## src/rtl/mem_loader_pkg.sv

```systemverilog
`default_nettype none
// ============================================================================
// Module      : mem_loader_pkg
// Description : Shared constants for the boot-image loader. Holds the state
//               encodings and the address width shared with the memory block.
// Revision    : 1.0 - initial release
// ============================================================================
package mem_loader_pkg;

  localparam int MEM_ADDR_W = 13;
  localparam int HDR_LEN    = 2;

  localparam logic [3:0] ST_IDLE    = 4'd0;
  localparam logic [3:0] ST_HDR_HI  = 4'd1;
  localparam logic [3:0] ST_HDR_LO  = 4'd2;
  localparam logic [3:0] ST_W_HI    = 4'd3;
  localparam logic [3:0] ST_W_LO    = 4'd4;
  localparam logic [3:0] ST_SET_A   = 4'd5;
  localparam logic [3:0] ST_WRITE_M = 4'd6;
  localparam logic [3:0] ST_CHK     = 4'd7;
  localparam logic [3:0] ST_FIN     = 4'd8;
  localparam logic [3:0] ST_DONE    = 4'd9;
  localparam logic [3:0] ST_ERROR   = 4'd10;

  // Largest word count that fits between the base address and the top of RAM.
  function automatic logic [31:0] max_words(input int addr_w, input int base_addr);
    return (32'd1 << addr_w) - 32'(base_addr);
  endfunction

endpackage
`default_nettype wire

```

## src/rtl/mem_loader_if.sv

```systemverilog
`default_nettype none
// ============================================================================
// Module      : mem_loader_if
// Description : Boot byte stream (valid/ready) plus the A/D/M memory write
//               port driven by the loader.
// Revision    : 1.0 - initial release
// ============================================================================
interface mem_loader_if;

  logic [7:0]  byte_in;
  logic        byte_valid;
  logic        byte_ready;
  logic        reg_a_en;
  logic        reg_d_en;
  logic        reg_m_en;
  logic [15:0] data_out;

  modport master (
    input  byte_in, byte_valid,
    output byte_ready, reg_a_en, reg_d_en, reg_m_en, data_out
  );

  modport slave (
    output byte_in, byte_valid,
    input  byte_ready, reg_a_en, reg_d_en, reg_m_en, data_out
  );

endinterface
`default_nettype wire

```

## src/rtl/mem_loader_word_asm.sv

```systemverilog
`default_nettype none
// ============================================================================
// Module      : mem_loader_word_asm
// Description : Assembles byte pairs (high byte first) into 16-bit words using
//               a hi/lo phase bit. Serves both the header and the data words.
// Revision    : 1.0 - initial release
// ============================================================================
module mem_loader_word_asm (
  input  logic        clk,
  input  logic        rst,
  input  logic        clear,
  input  logic        accept,
  input  logic [7:0]  byte_in,
  output logic [15:0] word,
  output logic [15:0] word_next
);

  logic       phase_q, phase_d;
  logic [7:0] hi_q, hi_d;
  logic [7:0] lo_q, lo_d;

  always_comb begin
    phase_d = phase_q;
    hi_d    = hi_q;
    lo_d    = lo_q;
    if (clear) begin
      phase_d = 1'b0;
    end else if (accept) begin
      if (!phase_q) hi_d = byte_in;
      else          lo_d = byte_in;
      phase_d = ~phase_q;
    end
  end

  always_ff @(posedge clk) begin
    if (rst) begin
      phase_q <= 1'b0;
      hi_q    <= 8'd0;
      lo_q    <= 8'd0;
    end else begin
      phase_q <= phase_d;
      hi_q    <= hi_d;
      lo_q    <= lo_d;
    end
  end

  assign word      = {hi_q, lo_q};
  // Lets the caller act on a word in the same cycle its low byte arrives.
  assign word_next = {hi_q, byte_in};

endmodule
`default_nettype wire

```

## src/rtl/mem_loader.sv

```systemverilog
`default_nettype none
// ============================================================================
// Module      : mem_loader
// Description : Streams a boot image into A/D/M memory: header word count,
//               then per word an A load and an M write, finally D = count.
//               Define MEM_LOADER_CHECKSUM_EN for a trailing XOR checksum byte.
// Revision    : 1.0 - initial release
// ============================================================================
module mem_loader
  import mem_loader_pkg::*;
#(
  parameter int ADDR_W    = MEM_ADDR_W,
  parameter int BASE_ADDR = 0
) (
  input  logic         clk,
  input  logic         rst,
  input  logic         start,
  mem_loader_if.master bus,
  output logic         busy,
  output logic         done,
  output logic         error
);

  localparam logic [31:0] MAX_WORDS = max_words(ADDR_W, BASE_ADDR);
`ifdef MEM_LOADER_CHECKSUM_EN
  localparam logic [3:0]  ST_AFTER  = ST_CHK;
`else
  localparam logic [3:0]  ST_AFTER  = ST_FIN;
`endif

  logic [3:0]  state_q, state_d;
  logic [15:0] idx_q, idx_d;
  logic [15:0] count_q, count_d;
  logic        error_q, error_d;
`ifdef MEM_LOADER_CHECKSUM_EN
  logic [7:0]  csum_q, csum_d;
`endif

  logic              w_accept;
  logic              w_clear;
  logic              w_last;
  logic [15:0]       w_word;
  logic [15:0]       w_hdr;
  logic [ADDR_W-1:0] w_addr;

  assign w_accept = bus.byte_valid && bus.byte_ready;
  assign w_clear  = (state_q == ST_IDLE) && start;
  assign w_last   = (idx_q == count_q - 16'd1);
  assign w_addr   = ADDR_W'(BASE_ADDR) + idx_q[ADDR_W-1:0];

  mem_loader_word_asm u_word_asm (
    .clk       (clk),
    .rst       (rst),
    .clear     (w_clear),
    .accept    (w_accept && (state_q != ST_CHK)),
    .byte_in   (bus.byte_in),
    .word      (w_word),
    .word_next (w_hdr)
  );

  always_comb begin
    state_d        = state_q;
    idx_d          = idx_q;
    count_d        = count_q;
    error_d        = error_q;
    bus.byte_ready = 1'b0;
    bus.reg_a_en   = 1'b0;
    bus.reg_d_en   = 1'b0;
    bus.reg_m_en   = 1'b0;
    bus.data_out   = 16'd0;
    busy           = 1'b1;
    done           = 1'b0;
    case (state_q)
      ST_IDLE: begin
        busy = 1'b0;
        if (start) begin
          state_d = ST_HDR_HI;
          idx_d   = 16'd0;
          error_d = 1'b0;
        end
      end
      ST_HDR_HI: begin
        bus.byte_ready = 1'b1;
        if (w_accept) state_d = ST_HDR_LO;
      end
      ST_HDR_LO: begin
        bus.byte_ready = 1'b1;
        if (w_accept) begin
          count_d = w_hdr;
          if (w_hdr == 16'd0) begin
            state_d = ST_AFTER;
          end else if ({16'd0, w_hdr} > MAX_WORDS) begin
            state_d = ST_ERROR;
            error_d = 1'b1;
          end else begin
            state_d = ST_W_HI;
          end
        end
      end
      ST_W_HI: begin
        bus.byte_ready = 1'b1;
        if (w_accept) state_d = ST_W_LO;
      end
      ST_W_LO: begin
        bus.byte_ready = 1'b1;
        if (w_accept) state_d = ST_SET_A;
      end
      ST_SET_A: begin
        bus.reg_a_en = 1'b1;
        bus.data_out = 16'(w_addr);
        state_d      = ST_WRITE_M;
      end
      ST_WRITE_M: begin
        bus.reg_m_en = 1'b1;
        bus.data_out = w_word;
        idx_d        = idx_q + 16'd1;
        state_d      = w_last ? ST_AFTER : ST_W_HI;
      end
`ifdef MEM_LOADER_CHECKSUM_EN
      ST_CHK: begin
        bus.byte_ready = 1'b1;
        if (w_accept) begin
          if (bus.byte_in == csum_q) begin
            state_d = ST_FIN;
          end else begin
            state_d = ST_ERROR;
            error_d = 1'b1;
          end
        end
      end
`endif
      ST_FIN: begin
        bus.reg_d_en = 1'b1;
        bus.data_out = count_q;
        state_d      = ST_DONE;
      end
      ST_DONE: begin
        busy    = 1'b0;
        done    = 1'b1;
        state_d = ST_IDLE;
      end
      ST_ERROR: begin
        busy    = 1'b0;
        state_d = ST_IDLE;
      end
      default: begin
        busy    = 1'b0;
        state_d = ST_IDLE;
      end
    endcase
  end

`ifdef MEM_LOADER_CHECKSUM_EN
  // Running XOR over header and data bytes; the checksum byte itself is excluded.
  always_comb begin
    csum_d = csum_q;
    if (w_clear)                             csum_d = 8'd0;
    else if (w_accept && state_q != ST_CHK)  csum_d = csum_q ^ bus.byte_in;
  end

  always_ff @(posedge clk) begin
    if (rst) csum_q <= 8'd0;
    else     csum_q <= csum_d;
  end
`endif

  always_ff @(posedge clk) begin
    if (rst) begin
      state_q <= ST_IDLE;
      idx_q   <= 16'd0;
      count_q <= 16'd0;
      error_q <= 1'b0;
    end else begin
      state_q <= state_d;
      idx_q   <= idx_d;
      count_q <= count_d;
      error_q <= error_d;
    end
  end

  assign error = error_q;

endmodule
`default_nettype wire

```

## src/flat_wrapper.sv

```systemverilog
// flat-port wrapper written by rule: the top's interface ports become plain ports
module mem_loader_flat import mem_loader_pkg::*;
#(
  parameter int ADDR_W    = MEM_ADDR_W,
  parameter int BASE_ADDR = 0
)
  (clk, rst, start, busy, done, error, bus_byte_in, bus_byte_valid, bus_byte_ready, bus_reg_a_en, bus_reg_d_en, bus_reg_m_en, bus_data_out);
  mem_loader_if bus_i ();
  input  logic clk;
  input  logic rst;
  input  logic start;
  output logic busy;
  output logic done;
  output logic error;
  input wire logic [$bits(bus_i.byte_in)-1:0] bus_byte_in;
  input wire logic [$bits(bus_i.byte_valid)-1:0] bus_byte_valid;
  output wire logic [$bits(bus_i.byte_ready)-1:0] bus_byte_ready;
  output wire logic [$bits(bus_i.reg_a_en)-1:0] bus_reg_a_en;
  output wire logic [$bits(bus_i.reg_d_en)-1:0] bus_reg_d_en;
  output wire logic [$bits(bus_i.reg_m_en)-1:0] bus_reg_m_en;
  output wire logic [$bits(bus_i.data_out)-1:0] bus_data_out;
  assign bus_i.byte_in = bus_byte_in;
  assign bus_i.byte_valid = bus_byte_valid;
  assign bus_byte_ready = bus_i.byte_ready;
  assign bus_reg_a_en = bus_i.reg_a_en;
  assign bus_reg_d_en = bus_i.reg_d_en;
  assign bus_reg_m_en = bus_i.reg_m_en;
  assign bus_data_out = bus_i.data_out;
  mem_loader #(.ADDR_W(ADDR_W), .BASE_ADDR(BASE_ADDR)) u_core (.clk(clk), .rst(rst), .start(start), .bus(bus_i), .busy(busy), .done(done), .error(error));
endmodule
```

## config.mk

```make
export PLATFORM = ihp-sg13g2
export DESIGN_NAME = mem_loader_flat
export DESIGN_NICKNAME = d
export VERILOG_FILES = /design/src/rtl/mem_loader_pkg.sv /design/src/rtl/mem_loader_if.sv /design/src/rtl/mem_loader_word_asm.sv /design/src/rtl/mem_loader.sv /design/src/flat_wrapper.sv
export SDC_FILE = /design/constraint.sdc
export NUM_CORES = 1
export LEC_CHECK = 0
export BUFFER_PORTS_ARGS = -buffer_cell sg13g2_buf_2
export CORE_MARGIN = 20
export CORE_UTILIZATION = 26
export CTS_BUF_LIST = sg13g2_buf_16
export CTS_CLUSTER_DIAMETER = 60
export DETAILED_ROUTE_END_ITERATION = 8
export HOLD_SLACK_MARGIN = 0.08
export SETUP_SLACK_MARGIN = 0.2
export SLEW_MARGIN = 20
export SYNTH_ARGS = -nofsm -noshare
export SYNTH_HDL_FRONTEND = slang
export SYNTH_SLANG_ARGS = --single-unit
```

## constraint.sdc

```tcl
create_clock -name clk -period 2.25 [get_ports clk]
set_clock_uncertainty 0.2 [all_clocks]
set_input_delay 0.45 -clock clk [delete_from_list [all_inputs] [get_ports clk]]
set_output_delay 0.45 -clock clk [all_outputs]
set_load 0.01 [all_outputs]
```

==> reports/metrics.yaml, run 1 <==
ys_seq_area_frac: 0.390
power.density_nw_per_um2: 347
synth_top_area_cell: "dfrbpq_1"
cellLeakagePower_nw: 1160
peakVddDrop_v: 0.00457
r2r-start: "u_core.state_q[0]"
p_total_mw: 2.61
io_buffers: 34
relSlewSlack: 0.862
holdCritStartpoint: "u_core.error"
placed_cells: 537
multi_input_area_sq_um: 3310
timing.rr.end: "u_core.count_q[10]"
utilization: 0.294
critPathArrivalTime_ns: 1.29
final_cell_mix: "dfrbpq_1, tiehi, a21oi_1"
tap_cells: 0
worst-path-buf-inv: 3
synthTopCellsByArea: "dfrbpq_1, a21oi_1, o21ai_1"
wirelength_um: 13000
avgSynthCellArea_sq_um: 14.7
drv_fanout: 0
core-area_sq_um: 25600
clockRootBuffer: "buf_16"
ant_nets: 0
die_w_um: 201
area_growth_syn_to_layout_pct: 11.2
clock_latency_ns: 0.16
cts_num_sinks: 54
hold_class: "reg2reg"
finalInstanceArea_sq_um: 7540
overflow: 0
postPlaceCellArea_sq_um: 7090
grt_pass1_wl_um: 19800
crit_family: "buffers and inverters"
crit_slowest_cell: "dfrbpq_1"
htreeDepth: 3
reg2reg_depth: 9
setup_viol: 0
swShare: 0.199
grt_max_degree: 9
cp-endpoint: "bus_data_out[4]"
final_cell_count_no_fill: 549
path_class: "reg2out"
synth_area_sq_um: 6780
switching_power_uw: 521
insertedDiodeCount: 0
drc: 0
cap_violations: 0
crit_fanout: 8
setup_ws_ns: 0.315
end_kind: "output pin"
finalSetupTns_ns: 0
drive_above_1_share: 0.118
routedWlPerCell_um: 23.6
cts_buffers: 9
postCtsHoldBufs: 0
crit_required_ns: 1.60
hold_viol_final: 0
period_share: 0.860
vias: 3240
drv_slew: 0
crit_chain: "buf_1 > nand2_1 > nor2_2 > buf_2 > a22oi_1 > o21ai_1 > buf_2"
rsz0062_at_grt: "no"
status: "complete, no violations"
worstMarginPinSlew_ns: 0.347
num_io_pins: 35
synth_cell_types: 37
yosysWarnings: 1
p_clk_frac: 0.331
grt_antenna_before_repair: 0
cts_tree: "done"
start_kind: "register"
clock_path_buffers: 2
synthesis.instances: 461
internal-power_mw: 2.09
ys.flop_type: "dfrbpq_1"
holdPathStages: 2
gp_congestion: 0.474
cp_common_cell: "buf_2"
reg2reg_slack_ns: 0.46
first_iter_violations: 149
cp.depth: 7
yosys.area.top_type_share: 0.390
fp-row-count: 42
vias_per_cell: 5.90
clk_pin_slew_ns: 0.02
fin_nets: 561
preCtsSetupSlack_ns: 0.366
fillerInstances: 1729
fmax_mhz: 517
die_area_sq_um: 40600
fp.dieH_um: 201
regArea_sq_um: 2650
p_seq_frac: 0.534
hpwl_um: 10300
timing.hold.ws_ns: 0.0873
grt_util_all_layers: 0.0432
dr.pass1.iters: 4
combPwrFrac: 0.135
cp_slowest_stage_delay_ns: 0.20
start_util: 0.265
min_period_ns: 1.94
ys_ff_latch: 54
grt_pass1_vias: 3053
crit_start: "u_core.state_q[0]"
==> tightest hold or removal path, delay by kind of cell (launching register included) <==
| kind | cells | cell delay, ns |
|---|---|---|
| AO/OA/AOI/OAI | 1 | 0.05 |
| AND/OR/NAND/NOR | 1 | 0.03 |
| flip-flops | 1 | 0.17 |
==> Yosys cell counts (2+ instances only) <==
cell	number
nand2b_1	22
inv_1	30
buf_2	6
buf_1	21
inv_2	2
dfrbpq_1	54
nor4_1	11
buf_8	8
nor2b_1	5
a21o_1	4
buf_4	8
or4_1	5
o21ai_1	42
and2_1	15
or2_1	3
nor2_1	25
buf_16	3
nor3_1	12
xor2_1	8
nand3_1	10
or3_1	2
a21oi_1	53
nand3b_1	7
mux2_1	14
a221oi_1	3
a22oi_1	19
nand2_1	42
xnor2_1	10
nand4_1	7
nor4_2	3
==> area by class of cell <==
class / count / area share
Multi-Input combinational cell: 328 / 0.440
Timing Repair Buffer: 70 / 0.0782
Tie cell: 54 / 0.0520
Inverter: 32 / 0.0236
Clock inverter: 2 / 0.00144
Clock buffer: 9 / 0.0542
Sequential cell: 54 / 0.351
==> registers in the layout (all words and copies together), names as in the netlist <==
signal,cells
u_core.u_word_asm.lo_q,8
u_core.idx_q,16
u_core.error,1
u_core.u_word_asm.hi_q,8
u_core.u_word_asm.phase_q,1
u_core.state_q,4
u_core.count_q,16
==> worst min-delay path by stage <==
stage                        end  slack, ns
floorplan           u_core.error       0.09
global placement    u_core.error       0.08
detailed placement  u_core.error       0.09
CTS                 u_core.error       0.09
global route        u_core.error       0.12
finish              u_core.error       0.09
==> kinds of logic (layout without fill, tap and decap cells) <==
family          after synthesis  after routing  synth area share
mux                          14             14            0.0375
compound gates              122            122             0.174
xor+xnor                     18             18            0.0385
other cells                   1             54           0.00107
simple gates                174            174             0.237
buf+inv                      78            113             0.122
flops                        54             54             0.390
==> power by group through the flow <==
| stage | combinational [mW] | clock, mW | sequential [mW] |
|---|---|---|---|
| finish | 0.352 | 0.865 | 1.40 |
| global route | 0.387 | 0.915 | 1.40 |
| CTS | 0.348 | 0.882 | 1.40 |
| detailed placement | 0.346 | 0 | 1.41 |
| global placement | 0.346 | 0 | 1.41 |
| floorplan | 0.287 | 0 | 1.39 |
==> layer usage <==
metal,share of wire,GRT usage,wire length (um),vias to the layer above
Metal1,-,-,-,1746
Metal2,0.57,0.116,7390,1422
Metal3,0.40,0.0623,5140,72
Metal4,0.033,0,422,0
Metal5,0,0,0,-
==> what timing repair did <==
item,in CTS,in global routing
pin swaps,0,2
setup buffers,0,1
setup endpoints to repair,7,8
resized for setup,2,4
(Power assumes the default switching activity.)
==> run 2: changes to the inputs <==
--- a/constraint.sdc
+++ b/constraint.sdc
@@ -4,2 +4,2 @@
 set_output_delay 0.45 -clock clk [all_outputs]
-set_load 0.01 [all_outputs]
+set_load 0.05 [all_outputs]
==> run 2 against run 1 <==
Against the previous run: largest power group unchanged; routed wire length increased by 3.9%; first-iteration DRC count increased by 13%; critical endpoint is now bus_data_out[12]; cell count increased by 1.3%; critical path depth unchanged; utilization increased by 0.18 points; largest cell class unchanged; fmax increased by 0.86%; count of clock-buffer cells in the layout unchanged; non-clock buffer count increased by 7; sequential power about the same; combinational power increased by 5.7%.
==> reports/metrics.yaml, run 2 (synthesis gave the netlist of run 1 again) <==
insertedDiodeCount: 0
clk_pin_slew_ns: 0.02
postCtsHoldBufs: 0
dr.pass1.iters: 5
io_buffers: 34
holdCritStartpoint: "u_core.error"
reg2reg_depth: 8
placed_cells: 534
min_period_ns: 1.92
fp-row-count: 42
cts_num_sinks: 54
final_cell_count_no_fill: 556
grt_pass1_vias: 3200
drc: 0
power.density_nw_per_um2: 349
mostFrequentLayoutCell: "tiehi"
period_share: 0.853
critPathArrivalTime_ns: 1.27
finalSetupTns_ns: 0
drive_above_1_share: 0.104
crit_fanout: 8
overflow: 0
drv_slew: 0
status: "complete, no violations"
use_metal3: 0.0646
grt_max_degree: 9
layout_top_registers: "u_core.count_q x16, u_core.idx_q x16"
gp_congestion: 0.474
cp-endpoint: "bus_data_out[12]"
start_kind: "register"
cellLeakagePower_nw: 1150
first_iter_violations: 168
crit_required_ns: 1.60
cp_slowest_stage_delay_ns: 0.22
drv_fanout: 0
cts_tree: "done"
ant_nets: 0
num_io_pins: 35
grt_pass1_wl_um: 21000
clockRootBuffer: "buf_16"
grtUsagemetal4: 0
crit_family: "buffers and inverters"
use_metal2: 0.124
routedWlPerCell_um: 24.2
cp.depth: 7
start_util: 0.265
r2r-start: "u_core.state_q[2]"
hold_class: "reg2reg"
path_class: "reg2out"
p_total_mw: 2.65
relSlewSlack: 0.875
cts_buffers: 9
fin_nets: 568
die_w_um: 201
cap_violations: 0
hpwl_um: 10700
crit_start: "u_core.state_q[1]"
area_growth_syn_to_layout_pct: 11.8
worstMarginPinSlew_ns: 0.314
crit_chain: "inv_1 > nand2_1 > nor2_2 > buf_1 > a22oi_1 > o21ai_1 > buf_2"
htreeDepth: 3
utilization: 0.296
rsz0062_at_grt: "no"
clock_latency_ns: 0.17
grt_util_all_layers: 0.0456
final_cell_mix: "tiehi, a21oi_1, dfrbpq_1"
clock_path_buffers: 2
tap_cells: 0
core-area_sq_um: 25600
hold_viol_final: 0
die_area_sq_um: 40600
vias: 3378
timing.rr.end: "u_core.count_q[4]"
grt-busiest-layer: "Metal2"
grt_antenna_before_repair: 0
fp.dieH_um: 201
worst-path-buf-inv: 3
setup_viol: 0
peakVddDrop_v: 0.00426
wirelength_um: 13500
crit_slowest_cell: "dfrbpq_2"
reg2reg_slack_ns: 0.51
end_kind: "output pin"
fmax_mhz: 521
vias_per_cell: 6.08
[run 2: cell types whose count changed in the layout (fill, tap and decap cells not counted), sizes merged]
cell  before  now
buf       79   86
[run 2: final cells by class]
type | instances | area, sq um
clock buffer | 9 | 408
fill | 1770 | 18000
multi-input combinational | 328 | 3320
sequential | 54 | 2650
inverter | 32 | 178
timing repair buffer | 77 | 630
tie | 54 | 392
clock inverter | 2 | 10.9
[run 2: tightest hold or removal path: stages (launching register included)]
cell and delay, ns:
dfrbpq_1 0.17, a21oi_1 0.04, nor2b_1 0.03
[run 2: worst min path at each step]
stage | endpoint | slack (ns) | cells after the start
after floorplan | u_core.count_q[12] | 0.09 | 2
after global placement | u_core.error | 0.08 | 2
after detailed placement | u_core.error | 0.08 | 2
after CTS | u_core.error | 0.08 | 2
after global routing | u_core.error | 0.11 | 2
final | u_core.error | 0.08 | 2
[run 2: stage by stage]
stage	setup slack, ns	area [sq um]	hold slack [ns]
2_1_floorplan	0.243	7170	0.0938
3_3_place_gp	0.277	7060	0.0754
3_5_place_dp	0.274	7060	0.0756
4_1_cts	0.252	7510	0.0822
5_1_grt	0.204	7580	0.110
6_report	0.331	7580	0.0834
[run 2: power by group]
part	switching, mW	internal (mW)
combinational	0.227	0.145
sequential	0.0382	1.36
clock	0.288	0.584
[run 2: timing repair]
action | in CTS | in global routing
setup buffers | 2 | 9
endpoints found under the hold margin | 0 | 0
gates resized for setup | 2 | 3
pin swaps | 0 | 2
endpoints found under the setup margin | 15 | 14
[run 2: routing by layer]
metal / wire, um / part of all wire
Metal5: 2 / 0.00015
Metal4: 636 / 0.047
Metal3: 5390 / 0.40
Metal2: 7430 / 0.55
==> run 3: changes to the inputs <==
==> constraint.sdc (replaced) <==
create_clock -name clk -period 2.25 [get_ports clk]
set_clock_uncertainty 0.2 [all_clocks]
set_input_delay 0.1125 -clock clk [delete_from_list [all_inputs] [get_ports clk]]
set_output_delay 0.1125 -clock clk [all_outputs]
set_load 0.05 [all_outputs]
==> run 3 against run 2 <==
Against the previous run: critical path depth is 2 higher; critical path type is now reg2reg; cell count is 0.36% higher; non-clock buffer count is 2 higher; critical endpoint is now u_core.count_q[3]; routed wire length down 1.7%; hold slack gained 0.018 ns.
==> reports/metrics.yaml, run 3 (synthesis gave the netlist of run 1 again) <==
reg2reg_slack_ns: 0.35
fin_nets: 570
crit_family: "simple AND/OR/NAND/NOR gates"
p_seq_frac: 0.528
cellLeakagePower_nw: 1140
cts_num_sinks: 54
status: "complete, no violations"
fp.dieH_um: 201
dr.pass1.iters: 4
min_to: "u_core.error"
use_metal3: 0.0640
period_share: 0.842
crit_required_ns: 2.09
grt_max_degree: 9
metal3_length_um: 5240
p_clk_frac: 0.328
holdCritStartpoint: "u_core.error"
finalSetupTns_ns: 0
num_io_pins: 35
routedWlPerCell_um: 23.7
crit_slowest_cell: "nor2b_1"
io_buffers: 34
grt_pass1_vias: 3243
critPathArrivalTime_ns: 1.73
hold_class: "reg2reg"
hpwl_um: 10600
end_kind: "register"
clk_pin_slew_ns: 0.02
fmax_mhz: 528
vias: 3257
holdPathStages: 2
min_period_ns: 1.90
wirelength_um: 13200
drv_slew: 0
hold_viol_final: 0
area_growth_syn_to_layout_pct: 13.3
power.density_nw_per_um2: 345
clockRootBuffer: "buf_16"
utilization: 0.300
die_area_sq_um: 40600
final_cell_mix: "dfrbpq_1, tiehi, a21oi_1"
drt-metal2-wl_um: 7690
overflow: 0
timing.rr.end: "u_core.count_q[3]"
drive_above_1_share: 0.0968
insertedDiodeCount: 0
cts_tree: "done"
htreeDepth: 3
switching_power_uw: 543
layout_top_registers: "u_core.count_q x16, u_core.idx_q x16"
wl_metal4_um: 288
internal-power_mw: 2.10
grt_pass1_wl_um: 20700
fp-row-count: 42
grt_antenna_before_repair: 0
reg2reg_depth: 9
gp_congestion: 0.473
drc: 0
crit_fanout: 8
clock_path_buffers: 2
path_class: "reg2reg"
use_metal2: 0.122
cap_violations: 0
r2r-start: "u_core.state_q[2]"
clock_latency_ns: 0.17
crit_chain: "buf_1 > or3_1 > and3_2 > nand2_1 > nor2b_1 > buf_2 > buf_1 > nand2b_1 > a21oi_1"
cp_slowest_stage_delay_ns: 0.26
combPwrFrac: 0.144
start_util: 0.265
grt-busiest-layer: "Metal2"
ant_nets: 0
grtUsagemetal4: 0
start_kind: "register"
drv_fanout: 0
worstMarginPinSlew_ns: 0.450
cts_resized: 0
grt_util_all_layers: 0.0448
swShare: 0.205
cts_buffers: 9
first_iter_violations: 157
die_w_um: 201
worst-path-buf-inv: 3
peakVddDrop_v: 0.00785
core-area_sq_um: 25600
setup_viol: 0
cp_common_cell: "buf_1"
tap_cells: 0
rsz0062_at_grt: "no"
vias_per_cell: 5.84
relSlewSlack: 0.821
-- run 3: cell types whose count changed in the layout (fill, tap and decap cells not counted), sizes merged --
| cell | delta |
|---|---|
| buf | -9 |
| dlygate4sd3 | +11 |
-- run 3: what timing repair did --
action	in CTS	in global routing
hold buffers	11	0
setup buffers	0	0
hold endpoints to repair	29	0
setup endpoints to repair	0	0
-- run 3: power groups by stage --
stage	clock (mW)	sequential (mW)	combinational [mW]
floorplan	0	1.39	0.310
global placement	0	1.41	0.365
detailed placement	0	1.41	0.367
CTS	0.887	1.40	0.380
global route	0.919	1.40	0.423
finish	0.868	1.40	0.382
-- run 3: through the flow --
step | setup slack [ns] | hold slack [ns] | cells | instance area (sq um) | power (mW)
global placement | 0.473 | 0.116 | 536 | 7080 | 1.77
detailed placement | 0.375 | 0.106 | 536 | 7080 | 1.78
floorplan | 0.580 | 0.0136 | 514 | 7170 | 1.70
global route | 0.207 | 0.126 | 558 | 7680 | 2.74
CTS | 0.363 | 0.112 | 558 | 7680 | 2.66
finish | 0.355 | 0.101 | 558 | 7680 | 2.65
-- run 3: layer usage --
layer / share of wire / vias to the layer above
Metal5: 0 / -
Metal4: 0.022 / 0
Metal3: 0.40 / 55
Metal2: 0.58 / 1441
Metal1: - / 1761
-- run 3: worst min-delay path: stages (launching register included) --
cell      delay (ns)
dfrbpq_1        0.18
a21oi_1         0.05
nor2b_1         0.03
-- run 3: how the worst max path moves through the flow --
stage                                 start           endpoint  slack (ns)  depth (start not counted)
after detailed placement  u_core.state_q[2]  u_core.count_q[3]        0.38                          9
after CTS                 u_core.state_q[3]    bus_data_out[6]        0.36                          6
final                     u_core.state_q[2]  u_core.count_q[3]        0.35                          9
after global routing      u_core.state_q[2]  u_core.count_q[3]        0.21                          9
after global placement    u_core.state_q[2]  u_core.count_q[0]        0.47                          9
after floorplan           u_core.state_q[1]   bus_data_out[10]        0.58                          7
-- run 3: cell type report --
type	count	area (sq um)
Timing Repair Buffer	79	744
Tie cell	54	392
Sequential cell	54	2650
Multi-Input combinational cell	328	3300
Inverter	32	178
Fill cell	1770	17900
Clock buffer	9	408
Clock inverter	2	10.9
